<file path="config.mk">
export PLATFORM = ihp-sg13g2
export DESIGN_NAME = traffic_light_ctrl
export DESIGN_NICKNAME = d
export VERILOG_FILES = /design/src/rtl/traffic_light_ctrl.sv
export SDC_FILE = /design/constraint.sdc
export NUM_CORES = 1
export LEC_CHECK = 0
export ABC_AREA = 1
export BUFFER_PORTS_ARGS = -buffer_cell sg13g2_buf_2
export CORE_AREA = 25 25 88 91
export CTS_CLUSTER_SIZE = 6
export DETAILED_ROUTE_END_ITERATION = 10
export DIE_AREA = 0 0 113 116
export GPL_TIMING_DRIVEN = 1
export HOLD_SLACK_MARGIN = 0.12
export PLACE_DENSITY_LB_ADDON = 0.08
export SYNTH_ARGS = -nofsm -noshare
export SYNTH_HDL_FRONTEND = slang
export SYNTH_SLANG_ARGS = --single-unit
</file>
<file path="constraint.sdc">
create_clock -name clock -period 1.05 [get_ports clock]
set_input_delay 0.0525 -clock clock [delete_from_list [all_inputs] [get_ports clock]]
set_output_delay 0.0525 -clock clock [all_outputs]
set_load 0.1 [all_outputs]
</file>
<file path="src/rtl/traffic_light_ctrl.sv">
// traffic_light_ctrl
// Two-direction intersection controller (north-south vs east-west).
// Moore FSM: a direction stays green for at least MIN_GREEN cycles and yields
// only when the opposing sensor reports a car; every handoff passes through
// CLEAR all-red cycles. Lamps are registered and decoded from the next state,
// so they always match the state register and never depend on inputs directly.
//
// Ports:
//   clock  - system clock, rising-edge active
//   reset  - asynchronous, active-high; forces NS green
//   EWCar  - east-west car present (level, synchronous to clock)
//   NSCar  - north-south car present (level, synchronous to clock)
//   EWLite - east-west green lamp (1 = green, 0 = red), registered
//   NSLite - north-south green lamp (1 = green, 0 = red), registered
module traffic_light_ctrl #(
  parameter int MIN_GREEN = 4,
  parameter int CLEAR     = 2,
  parameter int CNT_W     = 8
) (
  input  logic clock,
  input  logic reset,
  input  logic EWCar,
  input  logic NSCar,
  output logic EWLite,
  output logic NSLite
);

  typedef enum logic [1:0] {
    NS_GREEN = 2'b00,
    NS_CLEAR = 2'b01,
    EW_GREEN = 2'b10,
    EW_CLEAR = 2'b11
  } state_t;

  localparam logic [CNT_W-1:0] GREEN_LAST = CNT_W'(MIN_GREEN - 1);
  localparam logic [CNT_W-1:0] CLEAR_LAST = CNT_W'(CLEAR - 1);
  localparam logic [CNT_W-1:0] CNT_ZERO   = {CNT_W{1'b0}};
  localparam logic [CNT_W-1:0] CNT_ONE    = {{(CNT_W-1){1'b0}}, 1'b1};

  state_t           state_r;
  state_t           state_s;
  logic [CNT_W-1:0] cnt_r;
  logic [CNT_W-1:0] cnt_s;

  // Next-state and dwell-counter logic.
  always_comb begin
    state_s = state_r;
    cnt_s   = cnt_r;
    case (state_r)
      NS_GREEN: begin
        // Yield only once matured and only if east-west is waiting right now.
        if ((cnt_r >= GREEN_LAST) && EWCar) begin
          state_s = NS_CLEAR;
          cnt_s   = CNT_ZERO;
        end else if (cnt_r < GREEN_LAST) begin
          cnt_s = cnt_r + CNT_ONE;
        end else begin
          cnt_s = cnt_r;
        end
      end
      NS_CLEAR: begin
        if (cnt_r == CLEAR_LAST) begin
          state_s = EW_GREEN;
          cnt_s   = CNT_ZERO;
        end else begin
          cnt_s = cnt_r + CNT_ONE;
        end
      end
      EW_GREEN: begin
        if ((cnt_r >= GREEN_LAST) && NSCar) begin
          state_s = EW_CLEAR;
          cnt_s   = CNT_ZERO;
        end else if (cnt_r < GREEN_LAST) begin
          cnt_s = cnt_r + CNT_ONE;
        end else begin
          cnt_s = cnt_r;
        end
      end
      EW_CLEAR: begin
        if (cnt_r == CLEAR_LAST) begin
          state_s = NS_GREEN;
          cnt_s   = CNT_ZERO;
        end else begin
          cnt_s = cnt_r + CNT_ONE;
        end
      end
      default: begin
        // Any corrupted encoding falls back to the reset state.
        state_s = NS_GREEN;
        cnt_s   = CNT_ZERO;
      end
    endcase
  end

  // State, counter and lamp registers; lamps decode the state being entered
  // so they line up with the state register every cycle.
  always_ff @(posedge clock or posedge reset) begin
    if (reset) begin
      state_r <= NS_GREEN;
      cnt_r   <= CNT_ZERO;
      NSLite  <= 1'b1;
      EWLite  <= 1'b0;
    end else begin
      state_r <= state_s;
      cnt_r   <= cnt_s;
      NSLite  <= (state_s == NS_GREEN);
      EWLite  <= (state_s == EW_GREEN);
    end
  end

endmodule

</file>
<file path="ihp-sg13g2_excerpts/config.mk">
# From ihp-sg13g2/config.mk (excerpt)
# The design's config.mk overrides what is set with ?=.
export DONT_USE_CELLS += \
sg13g2_lgcp_1 \
sg13g2_sighold \
sg13g2_slgcp_1 \
sg13g2_dfrbp_2
export CORE_MARGIN ?= 17.5
export PLACE_DENSITY ?= 0.65
export MIN_ROUTING_LAYER    ?= Metal2
export MAX_ROUTING_LAYER    ?= Metal5
</file>
<file path="ihp-sg13g2_excerpts/tech.lef">
# From ihp-sg13g2/lef/sg13g2_tech.lef (excerpt)
LAYER Metal1
  TYPE ROUTING ;
  DIRECTION HORIZONTAL ;
  PITCH 0.42 ;
  WIDTH 0.16 ;
END Metal1
LAYER Metal2
  TYPE ROUTING ;
  DIRECTION VERTICAL ;
  PITCH 0.48 ;
  WIDTH 0.20 ;
END Metal2
LAYER Metal3
  TYPE ROUTING ;
  DIRECTION HORIZONTAL ;
  PITCH 0.42 ;
  WIDTH 0.20 ;
END Metal3
LAYER Metal4
  TYPE ROUTING ;
  DIRECTION VERTICAL ;
  PITCH 0.48 ;
  WIDTH 0.20 ;
END Metal4
LAYER Metal5
  TYPE ROUTING ;
  DIRECTION HORIZONTAL ;
  PITCH 0.42 ;
  WIDTH 0.20 ;
END Metal5
# From ihp-sg13g2/lef/sg13g2_stdcell.lef (excerpt)
SITE CoreSite
  CLASS CORE ;
  SIZE 0.48 BY 3.78 ;
END CoreSite
</file>
<file path="ihp-sg13g2_excerpts/setRC.tcl">
# From ihp-sg13g2/setRC.tcl (excerpt)
# kohm/um and pF/um, for estimates until the routed wires are extracted.
set_layer_rc -layer Metal2 -resistance 2.53519E-03 -capacitance 1.69121E-04
set_layer_rc -layer Metal3 -resistance 1.54329E-03 -capacitance 1.82832E-04
set_layer_rc -layer Metal4 -resistance 6.31424E-04 -capacitance 1.66454E-04
set_layer_rc -layer Metal5 -resistance 6.84051E-04 -capacitance 8.57431E-05
set_wire_rc -signal -resistance 2.07259E-03 -capacitance 1.73072E-04
set_wire_rc -clock -resistance 2.48603E-03 -capacitance 1.44812E-04
</file>
<file path="ihp-sg13g2_excerpts/cells.lib">
/* An excerpt, not the whole library; the values are those that the flow read. It holds, for a
   selection of cell families, the type with the most instances after synthesis. It also covers part
   of the worst setup path after layout. Delay tables are given for some arcs of that path, cut to
   the rows and columns near its slews and loads. Other cells, attributes and tables are omitted. */
/* ihp-sg13g2/lib/sg13g2_stdcell_typ_1p20V_25C.lib */
library (sg13g2_stdcell_typ_1p20V_25C) {
  delay_model : table_lookup;
  capacitive_load_unit (1,pf);
  leakage_power_unit : "1pW";
  time_unit : "1ns";
  voltage_unit : "1V";
  nom_temperature : 25;
  nom_voltage : 1.2;
  operating_conditions (sg13g2_stdcell_typ_1p20V_25C) {
    process : 1;
    temperature : 25;
    voltage : 1.2;
  }
  lu_table_template (TIMING_DELAY_7x7ds1) {
    variable_1 : input_net_transition;
    variable_2 : total_output_net_capacitance;
  }
  cell (sg13g2_buf_1) {
    area : 7.2576;
    pin (X) {
      direction : "output";
      function : "A";
      max_capacitance : 0.3;
      timing () {
        related_pin : "A";
        timing_sense : positive_unate;
        timing_type : combinational;
        cell_rise (TIMING_DELAY_7x7ds1) {
          index_1 ("0.0966, 0.174, 0.3294");
          index_2 ("0.001, 0.0234, 0.039");
          values ( \
            "0.0829743, 0.149228, 0.192875", \
            "0.103788, 0.170779, 0.214343", \
            "0.132908, 0.202704, 0.246186" \
          );
        }
      }
    }
    pin (A) {
      direction : "input";
      capacitance : 0.00226339;
      rise_capacitance : 0.00229273;
      fall_capacitance : 0.00223405;
    }
  }
  cell (sg13g2_dfrbpq_1) {
    area : 48.9888;
    cell_leakage_power : 510.516;
    pin (Q) {
      direction : "output";
      function : "IQ";
      max_capacitance : 0.3;
    }
    pin (CLK) {
      direction : "input";
      capacitance : 0.00276968;
      rise_capacitance : 0.00296935;
      fall_capacitance : 0.00253673;
    }
    pin (D) {
      direction : "input";
      capacitance : 0.00141962;
      rise_capacitance : 0.00140953;
      fall_capacitance : 0.00142972;
    }
    pin (RESET_B) {
      direction : "input";
      capacitance : 0.00508666;
      rise_capacitance : 0.00509659;
      fall_capacitance : 0.00507838;
    }
    ff (IQ,IQN) {
      clear : "RESET_B'";
      clocked_on : "CLK";
      next_state : "D";
    }
  }
  cell (sg13g2_dfrbpq_2) {
    area : 50.8032;
    pin (Q) {
      direction : "output";
      function : "IQ";
      max_capacitance : 0.6;
      timing () {
        related_pin : "CLK";
        timing_sense : non_unate;
        timing_type : rising_edge;
        cell_rise (TIMING_DELAY_7x7ds1) {
          index_1 ("0.0186, 0.0966, 0.174");
          index_2 ("0.001, 0.0468");
          values ( \
            "0.167479, 0.239245", \
            "0.205028, 0.276785", \
            "0.230715, 0.302456" \
          );
        }
      }
    }
    pin (CLK) {
      direction : "input";
      capacitance : 0.00277906;
      rise_capacitance : 0.00297907;
      fall_capacitance : 0.00254571;
    }
    pin (D) {
      direction : "input";
      capacitance : 0.00142328;
      rise_capacitance : 0.00141333;
      fall_capacitance : 0.00143324;
    }
    pin (RESET_B) {
      direction : "input";
      capacitance : 0.00513072;
      rise_capacitance : 0.00514108;
      fall_capacitance : 0.00512209;
    }
    ff (IQ,IQN) {
      clear : "RESET_B'";
      clocked_on : "CLK";
      next_state : "D";
    }
  }
  cell (sg13g2_inv_1) {
    area : 5.4432;
    cell_leakage_power : 63.0032;
    pin (Y) {
      direction : "output";
      function : "!(A)";
      max_capacitance : 0.3;
    }
    pin (A) {
      direction : "input";
      capacitance : 0.00286745;
      rise_capacitance : 0.0029192;
      fall_capacitance : 0.00281571;
    }
  }
  cell (sg13g2_nand2_1) {
    area : 7.2576;
    cell_leakage_power : 81.2456;
    pin (Y) {
      direction : "output";
      function : "!(A*B)";
      max_capacitance : 0.3;
    }
    pin (A) {
      direction : "input";
      capacitance : 0.00288593;
      rise_capacitance : 0.00292764;
      fall_capacitance : 0.00284422;
    }
    pin (B) {
      direction : "input";
      capacitance : 0.00297812;
      rise_capacitance : 0.00309603;
      fall_capacitance : 0.0028602;
    }
  }
  cell (sg13g2_nand2_2) {
    area : 10.8864;
    pin (Y) {
      direction : "output";
      function : "!(A*B)";
      max_capacitance : 0.6;
      timing () {
        related_pin : "B";
        timing_sense : negative_unate;
        timing_type : combinational;
        cell_rise (TIMING_DELAY_7x7ds1) {
          index_1 ("0.0186, 0.0966");
          index_2 ("0.001, 0.0468");
          values ( \
            "0.0246127, 0.0903247", \
            "0.0487727, 0.133504" \
          );
        }
      }
    }
    pin (A) {
      direction : "input";
      capacitance : 0.00559162;
      rise_capacitance : 0.00568422;
      fall_capacitance : 0.00549903;
    }
    pin (B) {
      direction : "input";
      capacitance : 0.00571313;
      rise_capacitance : 0.00595231;
      fall_capacitance : 0.00547395;
    }
  }
  cell (sg13g2_nor2_2) {
    area : 10.8864;
    cell_leakage_power : 165.861;
    pin (Y) {
      direction : "output";
      function : "!(A+B)";
      max_capacitance : 0.3;
      timing () {
        related_pin : "A";
        timing_sense : negative_unate;
        timing_type : combinational;
        cell_rise (TIMING_DELAY_7x7ds1) {
          index_1 ("0.0186, 0.0966, 0.174");
          index_2 ("0.039, 0.0648");
          values ( \
            "0.15156, 0.226241", \
            "0.183051, 0.258155", \
            "0.209575, 0.286174" \
          );
        }
      }
    }
    pin (A) {
      direction : "input";
      capacitance : 0.00580332;
      rise_capacitance : 0.0057576;
      fall_capacitance : 0.00584904;
    }
    pin (B) {
      direction : "input";
      capacitance : 0.00560432;
      rise_capacitance : 0.00575112;
      fall_capacitance : 0.00545751;
    }
  }
  cell (sg13g2_nor2b_2) {
    area : 12.7008;
    pin (Y) {
      direction : "output";
      function : "!(A+!B_N)";
      max_capacitance : 0.6;
      timing () {
        related_pin : "A";
        timing_sense : negative_unate;
        timing_type : combinational;
        cell_fall (TIMING_DELAY_7x7ds1) {
          index_1 ("0.0186, 0.0966, 0.174");
          index_2 ("0.001, 0.0468");
          values ( \
            "0.0200522, 0.0762119", \
            "0.0392955, 0.122412", \
            "0.0494213, 0.157155" \
          );
        }
      }
    }
    pin (A) {
      direction : "input";
      capacitance : 0.00567165;
      rise_capacitance : 0.00582798;
      fall_capacitance : 0.00551533;
    }
    pin (B_N) {
      direction : "input";
      capacitance : 0.00268047;
      rise_capacitance : 0.00272502;
      fall_capacitance : 0.00263592;
    }
  }
  cell (sg13g2_o21ai_1) {
    area : 9.072;
    cell_leakage_power : 126.64;
    pin (Y) {
      direction : "output";
      function : "!((A1+A2)*B1)";
      max_capacitance : 0.3;
      timing () {
        related_pin : "A2";
        timing_sense : negative_unate;
        timing_type : combinational;
        cell_fall (TIMING_DELAY_7x7ds1) {
          index_1 ("0.0186, 0.0966");
          index_2 ("0.001, 0.0234, 0.039");
          values ( \
            "0.0393224, 0.133673, 0.19786", \
            "0.0625656, 0.168741, 0.233757" \
          );
        }
      }
    }
    pin (A1) {
      direction : "input";
      capacitance : 0.00337155;
      rise_capacitance : 0.00346418;
      fall_capacitance : 0.00327892;
    }
    pin (A2) {
      direction : "input";
      capacitance : 0.0033406;
      rise_capacitance : 0.00352754;
      fall_capacitance : 0.00315366;
    }
    pin (B1) {
      direction : "input";
      capacitance : 0.00320963;
      rise_capacitance : 0.00329962;
      fall_capacitance : 0.00311964;
    }
  }
}
</file>
* The excerpt's cells in the synthesized netlist
** Instances and area
- dfrbpq_1 :: count 12, area 587.9 µm²
- inv_1 :: count 12, area 65.3 µm²
- nand2_1 :: count 11, area 79.8 µm²
- nand2_2 :: count 7, area 76.2 µm²
- o21ai_1 :: count 7, area 63.5 µm²
- nor2_2 :: count 6, area 65.3 µm²
- nor2b_2 :: count 4, area 50.8 µm²
- other types (11) :: count 22, area 223.1 µm²
- all cells :: count 81, area 1212.0 µm²

* Slew, load and delay along the final worst setup path
With extracted wires. A load is pins plus wire; the timer also models wire resistance, so a delay can differ from the table's value at that load.
** Start of the path
- Kind :: register to register
- Launch clock arrival :: 0.1599 ns
** Arcs
- dfrbpq_2 :: pins CLK -> Q, transitions rise -> rise, wire delay to the input 0.0000 ns, input transition 0.0634 ns, output load 0.0159 pF, arc delay 0.2122 ns
- nand2_2 :: pins B -> Y, transitions rise -> fall, wire delay to the input 0.0002 ns, input transition 0.0452 ns, output load 0.0250 pF, arc delay 0.0960 ns
- nand2_2 :: pins B -> Y, transitions fall -> rise, wire delay to the input 0.0003 ns, input transition 0.0852 ns, output load 0.0074 pF, arc delay 0.0567 ns
- nor2_2 :: pins A -> Y, transitions rise -> fall, wire delay to the input 0.0001 ns, input transition 0.0403 ns, output load 0.0180 pF, arc delay 0.0545 ns
- nor2b_2 :: pins A -> Y, transitions fall -> rise, wire delay to the input 0.0002 ns, input transition 0.0412 ns, output load 0.0114 pF, arc delay 0.0687 ns
- nor2b_2 :: pins A -> Y, transitions rise -> fall, wire delay to the input 0.0001 ns, input transition 0.0658 ns, output load 0.0077 pF, arc delay 0.0422 ns
- nor2_2 :: pins A -> Y, transitions fall -> rise, wire delay to the input 0.0001 ns, input transition 0.0300 ns, output load 0.0402 pF, arc delay 0.1594 ns
- buf_1 :: pins A -> X, transitions rise -> rise, wire delay to the input 0.0002 ns, input transition 0.1780 ns, output load 0.0054 pF, arc delay 0.1179 ns
- o21ai_1 :: pins A2 -> Y, transitions rise -> fall, wire delay to the input 0.0000 ns, input transition 0.0372 ns, output load 0.0020 pF, arc delay 0.0491 ns
** At the end point
- Arrival time :: 1.0177 ns
- Required time :: 1.1027 ns
- Setup slack :: 0.0850 ns

==> impl_metrics.yaml <==
outcome:
  status: "finished clean"
timing:
  fin_setup_tns_ns: 0
  setup_viol_count_final: 0
  drv_fanout: 0
  timing.final.crit_share_pct: 91.90
  clock_skew_ns: 0.01097
  finalWorstSetupSlack_ns: 0.08500
  max_freq_mhz: 1036
  post-route-min-period_ns: 0.9650
  worst_slew_pin_slew_ns: 0.2152
  drv_slew: 0
  final-hold-violation-count: 0
  relSlewSlack_pct: 91.42
logic_synthesis:
  synth_top_area_share_pct: 48.50
  synth_area_leaders: "dfrbpq_1 49%, nand2_1 6.6%, nand2_2 6.3%"
  yosysSeqAreaShare_pct: 48.50
  syn_nets: 85
  netlist.top_cell.by_area: "dfrbpq_1"
  synth_cell_type_count: 18
  yosys_warnings: 1
  synthCells: 81
  netlist_area_sq_um: 1212
  synth-seq-cells: 12
  postSynthAreaPerCell_sq_um: 14.96
power_and_ir_drop:
  peakVddDrop_v: 0.01012
  p_leak_nw: 170.4
  power_density_nw_per_um2: 1335
worst_setup_path:
  crit_path_end_kind: "flip-flop"
  required_ns: 1.10
  worstSetupStartpointType: "flip-flop"
  worstPathArrival_ns: 1.02
  critPathMaxFanout: 8
  r2r_cells: 8
  path_class: "flip-flop to flip-flop"
run:
  maxCapViolCount: 0
cts:
  htree_levels: 1
  cts_max_path_buffers: 2
  clkLatencyLatePin_ns: 0.17
  numCtsBuffers: 3
  postCtsHoldBufs: 0
  clk_pin_slew_worst_paths_ns: 0.06
  cts_tree: "done"
  cts-root-buf: "buf_2"
  clkSinkCount: 12
grt:
  grt_max_degree: 9
  antenna_found_initial: 0
  grt_first_pass_wirelength_microns: 3153
  grt_pass1_vias: 558
  overflow: 0
  grt_usage_pct: 2.200
drt:
  wl_metal2_microns: 1042
  vias_per_cell: 5.535
  wl_microns: 1850
  dr_wl_metal4_microns: 0
  dr_total_vias: 548
  drt_first_iter_violations: 25
  wl_per_cell_microns: 18.69
  wl_metal3_microns: 807
  drc_errors: 0
  firstDrtPassIters: 3
  ant_nets: 0
final_layout:
  multi_input_area_sq_um: 544.3
  final-seq-area_sq_um: 591.5
  area_growth_pct: 11.83
  fin_cells: 99
  drive_gt1_share_pct: 30.30
  n_fill_cell: 270
  fin_util_pct: 33.80
  nets: 105
  fin_area_sq_um: 1355
  diodes: 0
floorplanning:
  die_area_sq_um: 13110
  coreArea_sq_um: 4010
  taps: 0
  start_util_pct: 30.23
  die_x_microns: 113
  boundaryPins: 6
  rows: 17
  dieHeight_microns: 116
placed_design:
  placed_cells: 89
  gp_congestion: 0.4576
  placed_cell_area_sq_um: 1274
  placement.io_buffers: 5
  dp_slack_ns: 0.07250
  hpwl_microns: 1402
worst_hold_path:
  hold_path_class: "input pin to async pin"
worst max-delay path: stages, from the launching register on:
cell      delay (ns)
dfrbpq_2        0.21
nand2_2         0.10
nand2_2         0.06
nor2_2          0.05
nor2b_2         0.07
nor2b_2         0.04
nor2_2          0.16
buf_1           0.12
o21ai_1         0.05
per-layer routing:
layer	vias up	GRT usage [%]	share of wire (%)
Metal1	301	-	-
Metal2	247	5.204	56
Metal4	0	0	0
Metal3	0	3.723	44
Metal5	-	0	0
cell usage after synthesis:
cell type  number
nor2b_2         4
nor2_2          6
nor2b_1         1
inv_1          12
o21ai_1         7
xnor2_1         1
a21oi_1         1
a22oi_1         1
nand3b_1        1
nor3_2          2
nand4_1         2
buf_4           1
dfrbpq_1       12
nand2b_1        1
nand2_2         7
nor2_1          6
nand3_1         5
nand2_1        11
path summary, 6_finish.rpt:
kind | from | slack [ns] | to
worst min-delay path | reset | 0.17 | EWLite
worst max register to register | cnt_r[1] | 0.09 | cnt_r[1]
worst max-delay path | cnt_r[1] | 0.09 | cnt_r[1]
worst min register to register | cnt_r[7] | 0.32 | cnt_r[7]
max in group asynchronous | reset | 0.67 | cnt_r[0]
min in group clock | NSCar | 0.23 | state_r[0]
power by group:
| group | total [mW] | switching [mW] | internal (mW) |
|---|---|---|---|
| registers | 0.889 | 0.0654 | 0.824 |
| clock network | 0.152 | 0.0947 | 0.0574 |
| logic | 0.768 | 0.479 | 0.289 |
stage by stage:
stage / hold slack, ns / power [mW]
final: 0.1729 / 1.809
after global routing: 0.1654 / 1.943
after CTS: 0.1666 / 1.748
after detailed placement: 0.3008 / 1.600
after global placement: 0.3029 / 1.600
after floorplan: 0.2812 / 1.462
area by class of cell:
type,instances,area share [%]
multi-input combinational,56,40.16
inverter,12,4.819
timing repair buffer,16,9.371
sequential,12,43.64
clock buffer,3,2.008
layout by cell type, fill, tap and decap left out, drive strengths merged, types with 2 or more instances in the layout:
cell type | synthesis | final
inv | 12 | 12
nor2 | 12 | 12
nor2b | 5 | 5
nand2 | 18 | 18
nand4 | 2 | 2
dfrbpq | 12 | 12
o21ai | 7 | 7
nand3 | 5 | 5
buf | 1 | 19
nor3 | 2 | 2
sequential cells by signal, summed over array words and instances, names as in the netlist:
name and count:
EWLite 1, NSLite 1, cnt_r 8, state_r 2
repair_timing:
| item | CTS | global route |
|---|---|---|
| gates resized for setup | 0 | 2 |
| setup endpoints to repair | 0 | 2 |
| setup buffers | 0 | 7 |
cells by family (layout without fill, tap and decap cells):
group,Yosys count,after routing,synth area share (%)
AO/OA/AOI/OAI,9,9,6.883
XOR/XNOR,1,1,1.198
buffers and inverters,13,31,6.587
flip-flops,12,12,48.50
AND/OR/NAND/NOR,46,46,36.83
Power figures use the tool's default switching activity.
